--- src/rtl/caliptra_ext_xccm_loader.sv ---
// Backdoor preload engine: SECDED-encodes a 32-bit word stream and writes it into ICCM, DCCM
// or mailbox SRAM at consecutive word addresses, one word per cycle, with no CPU involvement.
module caliptra_ext_xccm_loader #(
    parameter int unsigned ICCM_DEPTH = 8192,
    parameter int unsigned DCCM_DEPTH = 8192,
    parameter int unsigned MBOX_DEPTH = 32768
) (
    input  logic         core_clk,
    input  logic         core_rst,
    input  logic         start,
    input  logic [1:0]   target,
    input  logic [14:0]  base_addr,
    input  logic [15:0]  word_count,
    input  logic         in_valid,
    input  logic [31:0]  in_data,
    output logic         in_ready,
    output logic         busy,
    output logic         done,
    output logic         err,
    output logic [15:0]  words_written,
    output logic         ext_iccm_we,
    output logic         ext_dccm_we,
    output logic         ext_mbox_we,
    output logic [14:0]  ext_xccm_addr,
    output logic [155:0] ext_xccm_wdata
);

    localparam logic [1:0] ST_IDLE  = 2'd0;
    localparam logic [1:0] ST_LOAD  = 2'd1;
    localparam logic [1:0] ST_DRAIN = 2'd2;
    localparam logic [1:0] ST_FIN   = 2'd3;

    localparam logic [1:0] TGT_ICCM = 2'd0;
    localparam logic [1:0] TGT_DCCM = 2'd1;
    localparam logic [1:0] TGT_MBOX = 2'd2;

    localparam logic [16:0] ICCM_LIMIT = 17'(ICCM_DEPTH);
    localparam logic [16:0] DCCM_LIMIT = 17'(DCCM_DEPTH);
    localparam logic [16:0] MBOX_LIMIT = 17'(MBOX_DEPTH);

    // Hamming parity masks matching the VeeR rvecc_encode equations; ecc[6] is overall parity.
    function automatic logic [6:0] secded_enc(input logic [31:0] d);
        logic [5:0] p;
        p[0] = ^(d & 32'h56AA_AD5B);
        p[1] = ^(d & 32'h9B33_366D);
        p[2] = ^(d & 32'hE3C3_C78E);
        p[3] = ^(d & 32'h03FC_07F0);
        p[4] = ^(d & 32'h03FF_F800);
        p[5] = ^(d & 32'hFC00_0000);
        return {^{p, d}, p};
    endfunction

    logic [1:0]  state_q, state_d;
    logic [1:0]  target_q, target_d;
    logic [14:0] addr_q, addr_d;
    logic [15:0] remaining_q, remaining_d;
    logic [14:0] wr_addr_q, wr_addr_d;
    logic [38:0] wr_cw_q, wr_cw_d;
    logic        we_q, we_d;
    logic [15:0] words_written_q, words_written_d;
    logic        done_q, done_d;
    logic        err_q, err_d;

    logic [16:0] job_end;
    logic [16:0] job_limit;
    logic        job_bad;
    logic        accept;

    always_comb begin
        job_end = {2'b00, base_addr} + {1'b0, word_count};
        case (target)
            TGT_ICCM: job_limit = ICCM_LIMIT;
            TGT_DCCM: job_limit = DCCM_LIMIT;
            TGT_MBOX: job_limit = MBOX_LIMIT;
            default:  job_limit = 17'd0;
        endcase
        job_bad = (target == 2'd3) || (job_end > job_limit);
    end

    assign accept = (state_q == ST_LOAD) && in_valid;

    // The strobe stage is one register deep, so every accept becomes a write exactly one cycle later.
    always_comb begin
        state_d         = state_q;
        target_d        = target_q;
        addr_d          = addr_q;
        remaining_d     = remaining_q;
        wr_addr_d       = wr_addr_q;
        wr_cw_d         = wr_cw_q;
        we_d            = 1'b0;
        words_written_d = words_written_q + 16'(we_q);
        err_d           = 1'b0;

        case (state_q)
            ST_IDLE: begin
                if (start) begin
                    if (job_bad) begin
                        err_d = 1'b1;
                    end else begin
                        target_d        = target;
                        words_written_d = 16'd0;
                        if (word_count == 16'd0) begin
                            state_d = ST_FIN;
                        end else begin
                            addr_d      = base_addr;
                            remaining_d = word_count;
                            state_d     = ST_LOAD;
                        end
                    end
                end
            end
            ST_LOAD: begin
                if (accept) begin
                    wr_cw_d     = {secded_enc(in_data), in_data};
                    wr_addr_d   = addr_q;
                    addr_d      = addr_q + 15'd1;
                    remaining_d = remaining_q - 16'd1;
                    we_d        = 1'b1;
                    if (remaining_q == 16'd1) begin
                        state_d = ST_DRAIN;
                    end
                end
            end
            ST_DRAIN: state_d = ST_FIN;
            default:  state_d = ST_IDLE;
        endcase

        done_d = (state_d == ST_FIN);
    end

    always_ff @(posedge core_clk) begin
        if (core_rst) begin
            state_q         <= ST_IDLE;
            target_q        <= 2'd0;
            addr_q          <= 15'd0;
            remaining_q     <= 16'd0;
            wr_addr_q       <= 15'd0;
            wr_cw_q         <= 39'd0;
            we_q            <= 1'b0;
            words_written_q <= 16'd0;
            done_q          <= 1'b0;
            err_q           <= 1'b0;
        end else begin
            state_q         <= state_d;
            target_q        <= target_d;
            addr_q          <= addr_d;
            remaining_q     <= remaining_d;
            wr_addr_q       <= wr_addr_d;
            wr_cw_q         <= wr_cw_d;
            we_q            <= we_d;
            words_written_q <= words_written_d;
            done_q          <= done_d;
            err_q           <= err_d;
        end
    end

    assign in_ready       = (state_q == ST_LOAD);
    assign busy           = (state_q != ST_IDLE);
    assign done           = done_q;
    assign err            = err_q;
    assign words_written  = words_written_q;
    assign ext_iccm_we    = we_q && (target_q == TGT_ICCM);
    assign ext_dccm_we    = we_q && (target_q == TGT_DCCM);
    assign ext_mbox_we    = we_q && (target_q == TGT_MBOX);
    assign ext_xccm_addr  = wr_addr_q;
    assign ext_xccm_wdata = {4{wr_cw_q}};

endmodule
--- config.mk ---
export PLATFORM = asap7
export DESIGN_NAME = caliptra_ext_xccm_loader
export DESIGN_NICKNAME = d
export VERILOG_FILES = /design/src/rtl/caliptra_ext_xccm_loader.sv
export SDC_FILE = /design/constraint.sdc
export NUM_CORES = 1
export LEC_CHECK = 0
export BUFFER_PORTS_ARGS = -buffer_cell BUFx3_ASAP7_75t_R
export CAP_MARGIN = 20
export CELL_PAD_IN_SITES_DETAIL_PLACEMENT = 1
export CELL_PAD_IN_SITES_GLOBAL_PLACEMENT = 2
export CORE_AREA = 1 1 20.3 20.5
export CORNER = BC
export CTS_CLUSTER_DIAMETER = 40
export DETAILED_ROUTE_END_ITERATION = 12
export DIE_AREA = 0 0 21.3 21.5
export GPL_ROUTABILITY_DRIVEN = 0
export PLACE_DENSITY_LB_ADDON = 0.1
export SYNTH_ARGS = -nofsm -noshare
export SYNTH_HDL_FRONTEND = slang
export SYNTH_SLANG_ARGS = --single-unit
--- constraint.sdc ---
# times in ps, capacitances in fF
create_clock -name core_clk -period 415 [get_ports core_clk]
set_clock_uncertainty 20 [all_clocks]
set_input_delay 41.5 -clock core_clk [delete_from_list [all_inputs] [get_ports core_clk]]
set_output_delay 41.5 -clock core_clk [all_outputs]
set_load 1 [all_outputs]
* Word level (Yosys, flattened, before mapping)
Cells that the tools add are included.
Operators by class: $add $sub $neg 4, order comparisons 1, equality and inequality tests 13, muxes and demuxes 22, bitwise logic cells 4, reduce and logical (&&, ||, !) cells 24
Operator list (number):
- 32-bit parity | 6
- 16-bit 2-to-1 mux | 7
- 16-bit case mux with 2 select lines | 2
- 15-bit 2-to-1 mux | 4
- 38-bit parity | 1
- 15-bit case mux with 2 select lines | 1
- 15-bit by 16-bit adder with 17-bit output | 1
- 17-bit > comparator | 1
- 16-bit by 1-bit adder with 16-bit output | 1
- 16-bit by 1-bit == test with 1-bit output (second input constant) | 1
- 16-bit logical NOT | 1
- 16-bit by 1-bit subtractor with 16-bit output (second input constant) | 1
- 15-bit by 1-bit adder with 15-bit output (second input constant) | 1
- 2-bit == test (second input constant) | 5
- 2-bit 2-to-1 mux | 5
- 2-bit by 1-bit == test with 1-bit output (second input constant) | 3
- 2-bit logical NOT | 3
- 2-bit inequality test (second input constant) | 3
- 2-bit case mux with 3 select lines | 1
- 5-bit AND reduction | 1
- 1-bit logical AND | 4
- 1-bit NOT | 4
- 2-bit nonzero test | 2
- 2-bit OR reduction | 2
- other kinds (6) | 7
Storage, ports and cells: bits in registers 108, word-level logic and storage cells 78

* Longest topological paths before layout
Gate-level depths: netlist of the first run.
word-level depth 9, mapped depth 14

* Worst setup path before layout of the first run
OpenSTA, ideal clock, no wires.
path type input-to-reg, from input port base_addr[1], to register words_written_q[10] (netlist: words_written[10]), setup time 15.1 ps, arrival time 328.4 ps, data required time 379.9 ps, setup slack 51.5 ps, stages 14, path buffers 1, cell sequence AO31x2 AND2x2 INVx1 FAx1 AO21x1 AO211x2 AND4x2 OA31x2 XNOR2x2 NAND3x1 AO21x1 OA31x2 BUFx4f AND3x4
On the way: word-level cells in the longest chain between the ends 6
RTL lines:
- start, declared | line 12 | input logic [14:0] base_addr,
- 15-bit by 16-bit adder with 17-bit output | line 70 | job_end = {2'b00, base_addr} + {1'b0, word_count};
- 17-bit > comparator | line 77 | job_bad = (target == 2'd3) || (job_end > job_limit);
- 1-bit logical OR | line 77
- 16-bit 2-to-1 mux | line 97 | if (job_bad) begin
- 16-bit 2-to-1 mux | line 96 | if (start) begin
- 16-bit 2-to-1 mux | line 94 | case (state_q)
- end signal, assigned | line 151 | words_written_q <= words_written_d;
- end, declared | line 60 | logic [15:0] words_written_q, words_written_d;
Every way passes these cells. A chain may end at the register's enable or synchronous reset.

* Worst setup path after layout of the first run
from input port word_count[0], to register words_written_q[15] (netlist: words_written[15])
On the way: word-level cells in the longest chain between the ends 6
RTL lines:
- start, declared | line 13 | input logic [15:0] word_count,
- 15-bit by 16-bit adder with 17-bit output | line 70
- 17-bit > comparator | line 77
- 1-bit logical OR | line 77
- 16-bit 2-to-1 mux | line 97
- 16-bit 2-to-1 mux | line 96
- 16-bit 2-to-1 mux | line 94
Every way passes these cells.

==> metrics.md, run 1 <==
| Metric | Value |
|---|---|
| Clk root buf | `BUFx4` |
| Max Cap Viol | `0` |
| First-pass GRT wire length | `5.02 mm` |
| Min Clock Period, post-route | `about 360 ps` |
| Final ANT Viol Nets | `0` |
| Iter 0 DRT Violations | `217` |
| Buffer count from post-CTS setup fixing | `0` |
| Worst EP required | `439 ps` |
| Rel. slew slack | `0.387` |
| Vias in the first global route | `8742` |
| Post-CTS Resized | `0` |
| Max clock buf depth | `2` |
| Final Slew Violations | `0` |
| Largest net degree at the start of global routing | `62` |
| Post-DR wirelength/cell | `between 2 and 3 um` |
| Fillers | `between 2000 and 2500` |
| Hold Crit Endpoint | `remaining_q[3]` |
| H-tree levels | `3` |
| Reg2Reg Depth | `9` |
| Mapped Area | `121 um2` |
| Count of cells along the worst hold path | `3` |
| Area share of the largest cell type after synthesis | `0.260` |
| Crit end category | `flop` |
| Unrepaired setup endpoints after global routing | `false` |
| Gr ovfl total | `0` |
| Worst reg-to-reg setup slack | `85 ps` |
| Area grow syn2layout | `15.8%` |
| HP Start | `word_count[3]` |
| Final-report hold violation count | `0` |
| Netlist cell types | `50` |
| Worst-Skew Late Latency | `54 ps` |
| Synth area leaders | `DFFHQNx1 26%, XNOR2x2 10%, BUFx2 10%` |
| Row Count | `71` |
| Pleak | `~100 nW` |
| Die width | `around 21 um` |
| DRC violations left | `0` |
| CTS tree | `done` |
| Chip Height | `21.5 um` |
| Vias per cell | `slightly above 7` |
| Setup_tns | `0 ps` |
| CP arrival | `388 ps` |
| Worst ir drop on vdd | `0.00356 V` |
| CTS sink count | `108` |
| Antenna Cells | `0` |
| Period utilisation layout | `0.878` |
| Placeable Area | `369 um2` |
| Clk slew on worst S/H paths | `26 ps` |
| Gr usage total | `0.0871` |
| Die area | `between 400 and 500 um2` |
| F_max | `2740 MHz` |
| Sequential area share after synthesis | `0.260` |
| DP Wirelength | `2.55 mm` |
| Fin Hold WS | `between 4 and 5 ps` |
| Worst-margin pin slew | `196 ps` |
| Final net count | `~1200` |
| HP Class | `in -> reg` |
| Share of cells above drive strength 1 | `0.563` |
| FF-to-FF End | `words_written[15]` |
| DRT Pass-1 Iters | `4` |
| Initial Util | `0.328` |
| Setup violators final | `0` |
| Cell count after synthesis | `1013` |
| Post-CTS Hold Buffers | `7` |
| Yosys warning count | `1` |
| RR Startpoint | `we_q` |
| IO Pins | `263` |
| CTS Buf Count | `9` |
| Share of flip-flops with an asynchronous set or reset | `0` |
| Final wirelength | `3.38 mm` |
| Startpoint Class | `input port` |
| Via Count | `9304` |
| Avg Cell Area, Syn | `0.119 um2` |
| Net count after synthesis | `1083` |
| Crit-path max FO | `16` |
| IO buf count | `262` |
| Post-synth top flop | `DFFHQNx1` |
| Status | `finished, final reports clean` |
| FF+latch count, synth | `roughly 110` |
| Yosys top cell by area | `DFFHQNx1` |
| Power Dens Cells | `9370 nW/um2` |
| Critical path class | `in -> reg` |
-- stage by stage --
step | setup WS (ps) | total power, mW | instances | area, um2 | util
5_1_grt | 42.4 | 1.36 | 1287 | 140 | 0.380
2_1_floorplan | 51.5 | 0.938 | 1013 | 121 | -
3_5_place_dp | 3.60 | 1.04 | 1259 | 137 | 0.371
6_report | 50.4 | 1.31 | 1287 | 140 | 0.380
4_1_cts | 56.0 | 1.32 | 1282 | 140 | 0.379
3_3_place_gp | 7.70 | 1.04 | 1259 | 137 | 0.371
-- cells in the final DEF, fill, tap and decap left out, types with 4 or more instances in the layout --
cell,instances
OAI21x1,7
AND3x1,30
OR4x1,6
NAND2x1,37
BUFx3,276
AO22x1,9
OR5x1,15
BUFx4,9
OA31x2,4
AOI21x1,12
AND5x1,5
OA211x2,72
AO32x2,10
AND2x2,48
AO211x2,4
XOR2x1,6
OA21x2,21
OR3x1,40
AOI211x1,4
MAJx2,5
AO32x1,19
XNOR2x2,78
AND3x4,6
OR2x2,56
INVx1,100
AO21x1,47
BUFx2,13
XOR2x2,15
OA22x2,5
DFFHQNx1,108
AND4x1,8
NOR2x1,33
-- worst max-delay path: stages --
cell,delay [ps]
BUFx2,10
BUFx3,16
AO21x1,17
AND2x2,15
INVx1,8
FAx1,21
AO21x1,19
AO211x2,24
AND4x2,30
OA31x2,22
XNOR2x2,29
NAND3x1,29
AO21x1,28
OA31x2,41
AND3x2,29
-- flip-flops by register name, indices dropped and copies added, names as in the netlist --
| register | cells |
|---|---|
| wr_cw_q | 39 |
| remaining_q | 16 |
| words_written | 16 |
| addr_q | 15 |
| ext_xccm_addr | 15 |
| state_q | 2 |
| target_q | 2 |
| done | 1 |
| err | 1 |
| we_q | 1 |
-- metal layers --
metal	GRT usage	routed length (um)	vias to the layer above
M1	-	-	3596
M2	0.203	1440	5110
M3	0.172	1560	474
M4	0.0278	257	124
M5	0.0218	121	0
M6	0	0	0
M7	0	0	-
-- final cells by class --
class / count / area [um2] / share of cell area
flip-flops and latches: 108 / 31.5 / 0.225
clock buffers: 14 / 2.22 / 0.0158
repair buffers: 291 / 25.5 / 0.182
multi-input cells: 629 / 72.0 / 0.514
clock inverters: 2 / 0.394 / 0.00281
inverters: 101 / 4.43 / 0.0316
well taps: 142 / 4.14 / 0.0295
-- power by group --
group          internal, mW  total [mW]  switching (mW)
Clock                 0.145       0.289           0.144
Sequential            0.424       0.443          0.0185
Combinational         0.341       0.580           0.239
Total                 0.910        1.31           0.402
-- logic make-up (layout without fill, tap and decap cells) --
group | count (synthesis) | after routing | share of synthesized area
buffers and inverters | 276 | 408 | 0.145
AO/OA/AOI/OAI | 229 | 229 | 0.224
AND/OR/NAND/NOR | 293 | 293 | 0.228
flip-flops | 108 | 108 | 0.260
adder cells (fa/ha/maj) | 6 | 6 | 0.00711
XOR/XNOR | 101 | 101 | 0.135
-- synth_stat cells (all sizes together) (6+ instances only) --
master  count
NOR2       33
OA211      72
AOI21      12
OA21       21
AND3       38
OAI21       7
XOR2       21
AND2       49
AO32       29
AND5        6
OR3        41
OR2        56
AO21       49
NAND2      37
OR5        15
DFFHQN    108
AND4        9
XNOR2      80
OR4         6
BUF       175
AO22        9
INV       101
-- how the worst max path moves through the flow --
stage	from	endpoint	slack [ps]	cells past startpoint
after global routing	word_count[0]	words_written[15]	42	15
after global placement	base_addr[0]	words_written[15]	8	14
final	word_count[0]	words_written[15]	50	15
after detailed placement	base_addr[0]	words_written[15]	4	14
after CTS	word_count[0]	words_written[15]	56	15
after floorplan	base_addr[1]	words_written[10]	52	14
(Power assumes the default switching activity.)
==> run 2, diff against run 1 <==
clock period = 350 ps   (was 415 ps; I/O delays follow)
==> run 2 against run 1 <==
- cell count increased by 4.5%
- register-to-register slack got worse by 50 ps
- combinational power increased by 23%
- clock-buffer cell count decreased by 3
- sequential power increased by 18%
- global-route usage increased by 0.28 points
- critical path type is now reg -> reg
- critical endpoint unchanged
==> metrics.md, run 2 (synthesized netlist as in run 1, its figures left out) <==
| Metric | Value |
|---|---|
| Status | `finished, final reports clean (unchanged)` |
| IO buf count | `262 (unchanged)` |
| Share of cells above drive strength 1 | `0.585 (was 0.563)` |
| Final ANT Viol Nets | `0 (unchanged)` |
| Final Slew Violations | `0 (unchanged)` |
| Min Clock Period, post-route | `roughly 320 ps` |
| Max Cap Viol | `0 (unchanged)` |
| CTS Buf Count | `9 (unchanged)` |
| H-tree levels | `3 (unchanged)` |
| Period utilisation layout | `0.901` |
| Most frequent cells in the layout | `299 x BUFx3, 108 x DFFHQNx1, 99 x INVx1 (was 276 x BUFx3, 108 x DFFHQNx1, 100 x INVx1)` |
| Chip Height | `21.5 um (unchanged)` |
| FF-to-FF End | `words_written[15] (unchanged)` |
| Worst ir drop on vdd | `0.00269 V (was 0.00356 V)` |
| Vias per cell | `7.09 (was 7.23)` |
| Largest net degree at the start of global routing | `53 (was 62)` |
| Critical path class | `reg -> reg (was in -> reg)` |
| CTS sink count | `108 (unchanged)` |
| Rel. slew slack | `0.601 (was 0.387)` |
| DRT Pass-1 Iters | `3 (was 4)` |
| Post-DR wirelength/cell | `2.56 um (was 2.63 um)` |
| Setup ws final | `34.8 ps (was 50.4 ps)` |
| RR Startpoint | `words_written[2] (was we_q)` |
| Gr usage total | `0.0899 (was 0.0871)` |
| Crit-path max FO | `4 (was 16)` |
| Antenna Cells | `0 (unchanged)` |
| Final-report hold violation count | `0 (unchanged)` |
| Vias in the first global route | `9267 (was 8742)` |
| DP Wirelength | `2.61 mm (was 2.55 mm)` |
| Iter 0 DRT Violations | `131 (was 217)` |
| Area grow syn2layout | `19.7% (was 15.8%)` |
| Initial Util | `0.328 (unchanged)` |
| Pleak | `108 nW (was 104 nW)` |
| CTS tree | `done (unchanged)` |
| Pre-CTS setup slack | `-25.1 ps (was 3.60 ps)` |
| Power Dens Cells | `10700 nW/um2 (was 9370 nW/um2)` |
| Final wirelength | `3.45 mm (was 3.38 mm)` |
| Die width | `21.3 um (unchanged)` |
| Final net count | `1269 (was 1210)` |
| Via Count | `9534 (was 9304)` |
| IO Pins | `263 (unchanged)` |
| Worst EP required | `377 ps (was 439 ps)` |
| Max reg flops | `39 (unchanged)` |
| CP arrival | `343 ps (was 388 ps)` |
| Commonest non-fill, non-tap cell in the layout | `BUFx3 (unchanged)` |
| Hold Crit Endpoint | `remaining_q[5] (was remaining_q[3])` |
| F_max | `3170 MHz` |
| Max clock buf depth | `2 (unchanged)` |
| Setup violators final | `0 (unchanged)` |
| Design area | `145 um2 (was 140 um2)` |
| Row Count | `71 (unchanged)` |
| Placeable Area | `369 um2 (unchanged)` |
| Final core occ | `0.393 (was 0.380)` |
| HP Class | `in -> reg (unchanged)` |
| Reg2Reg Depth | `9 (unchanged)` |
| Post-route insts no fill | `1345 (was 1287)` |
| Clk root buf | `BUFx4 (unchanged)` |
| HP Start | `word_count[5] (was word_count[3])` |
| Worst-Skew Late Latency | `54 ps (about the same)` |
| Dpl cells | `1286 (was 1259)` |
| Clk slew on worst S/H paths | `27 ps (was 26 ps)` |
| DP Area | `139 um2 (was 137 um2)` |
| DRC violations left | `0 (unchanged)` |
| Worst-margin pin slew | `128 ps (was 196 ps)` |
| Unrepaired setup endpoints after global routing | `false (unchanged)` |
| Die area | `458 um2 (unchanged)` |
| Gr ovfl total | `0 (unchanged)` |
| Worst reg-to-reg setup slack | `35 ps (was 85 ps)` |
| First-pass GRT wire length | `5.21 mm (was 5.02 mm)` |
| Fillers | `2311 (was 2281)` |
| Count of cells along the worst hold path | `4 (was 3)` |
| Startpoint Class | `flop (was input port)` |
| Largest Register | `wr_cw_q (unchanged)` |
| Crit end category | `flop (unchanged)` |
## run 2: metal layers
layer  up-vias  track usage  wire length (um)
M1        3715            -                 -
M2        5235        0.208              1470
M3         455        0.184              1650
M4         129       0.0249               223
M5           0       0.0182               107
M6           0            0                 0
M7           -            0                 0
## run 2: where the power goes
part | switching (mW) | leakage, nW | internal [mW]
clock network | 0.183 | 1.72 | 0.130
logic | 0.292 | 88.3 | 0.423
registers | 0.0205 | 17.8 | 0.503
## run 2: through the flow
stage / TNS (ps) / hold slack, ps / total power [mW]
floorplan: 0 / 20.7 / 1.11
global placement: -795 / 23.0 / 1.25
detailed placement: -850 / 22.7 / 1.25
CTS: 0 / 0.599 / 1.56
global route: 0 / 0.117 / 1.60
finish: 0 / 2.90 / 1.55
## run 2: final cells by class
type                       count  area (um2)  area share
sequential                   108        31.5       0.217
inverter                     101        4.45      0.0307
clock inverter                 4       0.846     0.00584
clock buffer                  11        1.59      0.0110
timing repair buffer         350        30.4       0.210
tap                          142        4.14      0.0286
multi-input combinational    629        72.0       0.497
## run 2: worst max-delay path: stages, from the launching register on
cell and delay, ps:
DFFHQNx1 48, OR5x1 44, OR3x1 32, OR3x1 30, OR2x2 25, OR3x1 24
OR2x2 21, OR3x2 32, OAI21x1 11, AND3x2 21
## run 2: worst max-delay path by stage
stage | endpoint | depth (start not counted) | startpoint
after global placement | addr_q[3] | 14 | word_count[1]
after CTS | words_written[15] | 9 | words_written[2]
after detailed placement | addr_q[3] | 14 | word_count[1]
final | words_written[15] | 9 | words_written[2]
after global routing | words_written[15] | 9 | words_written[2]
after floorplan | addr_q[0] | 14 | word_count[1]
## run 2: repair_timing
action	in CTS	in global routing
setup buffers	0	0
hold endpoints to repair	45	0
resized for setup	0	0
hold buffers	44	0
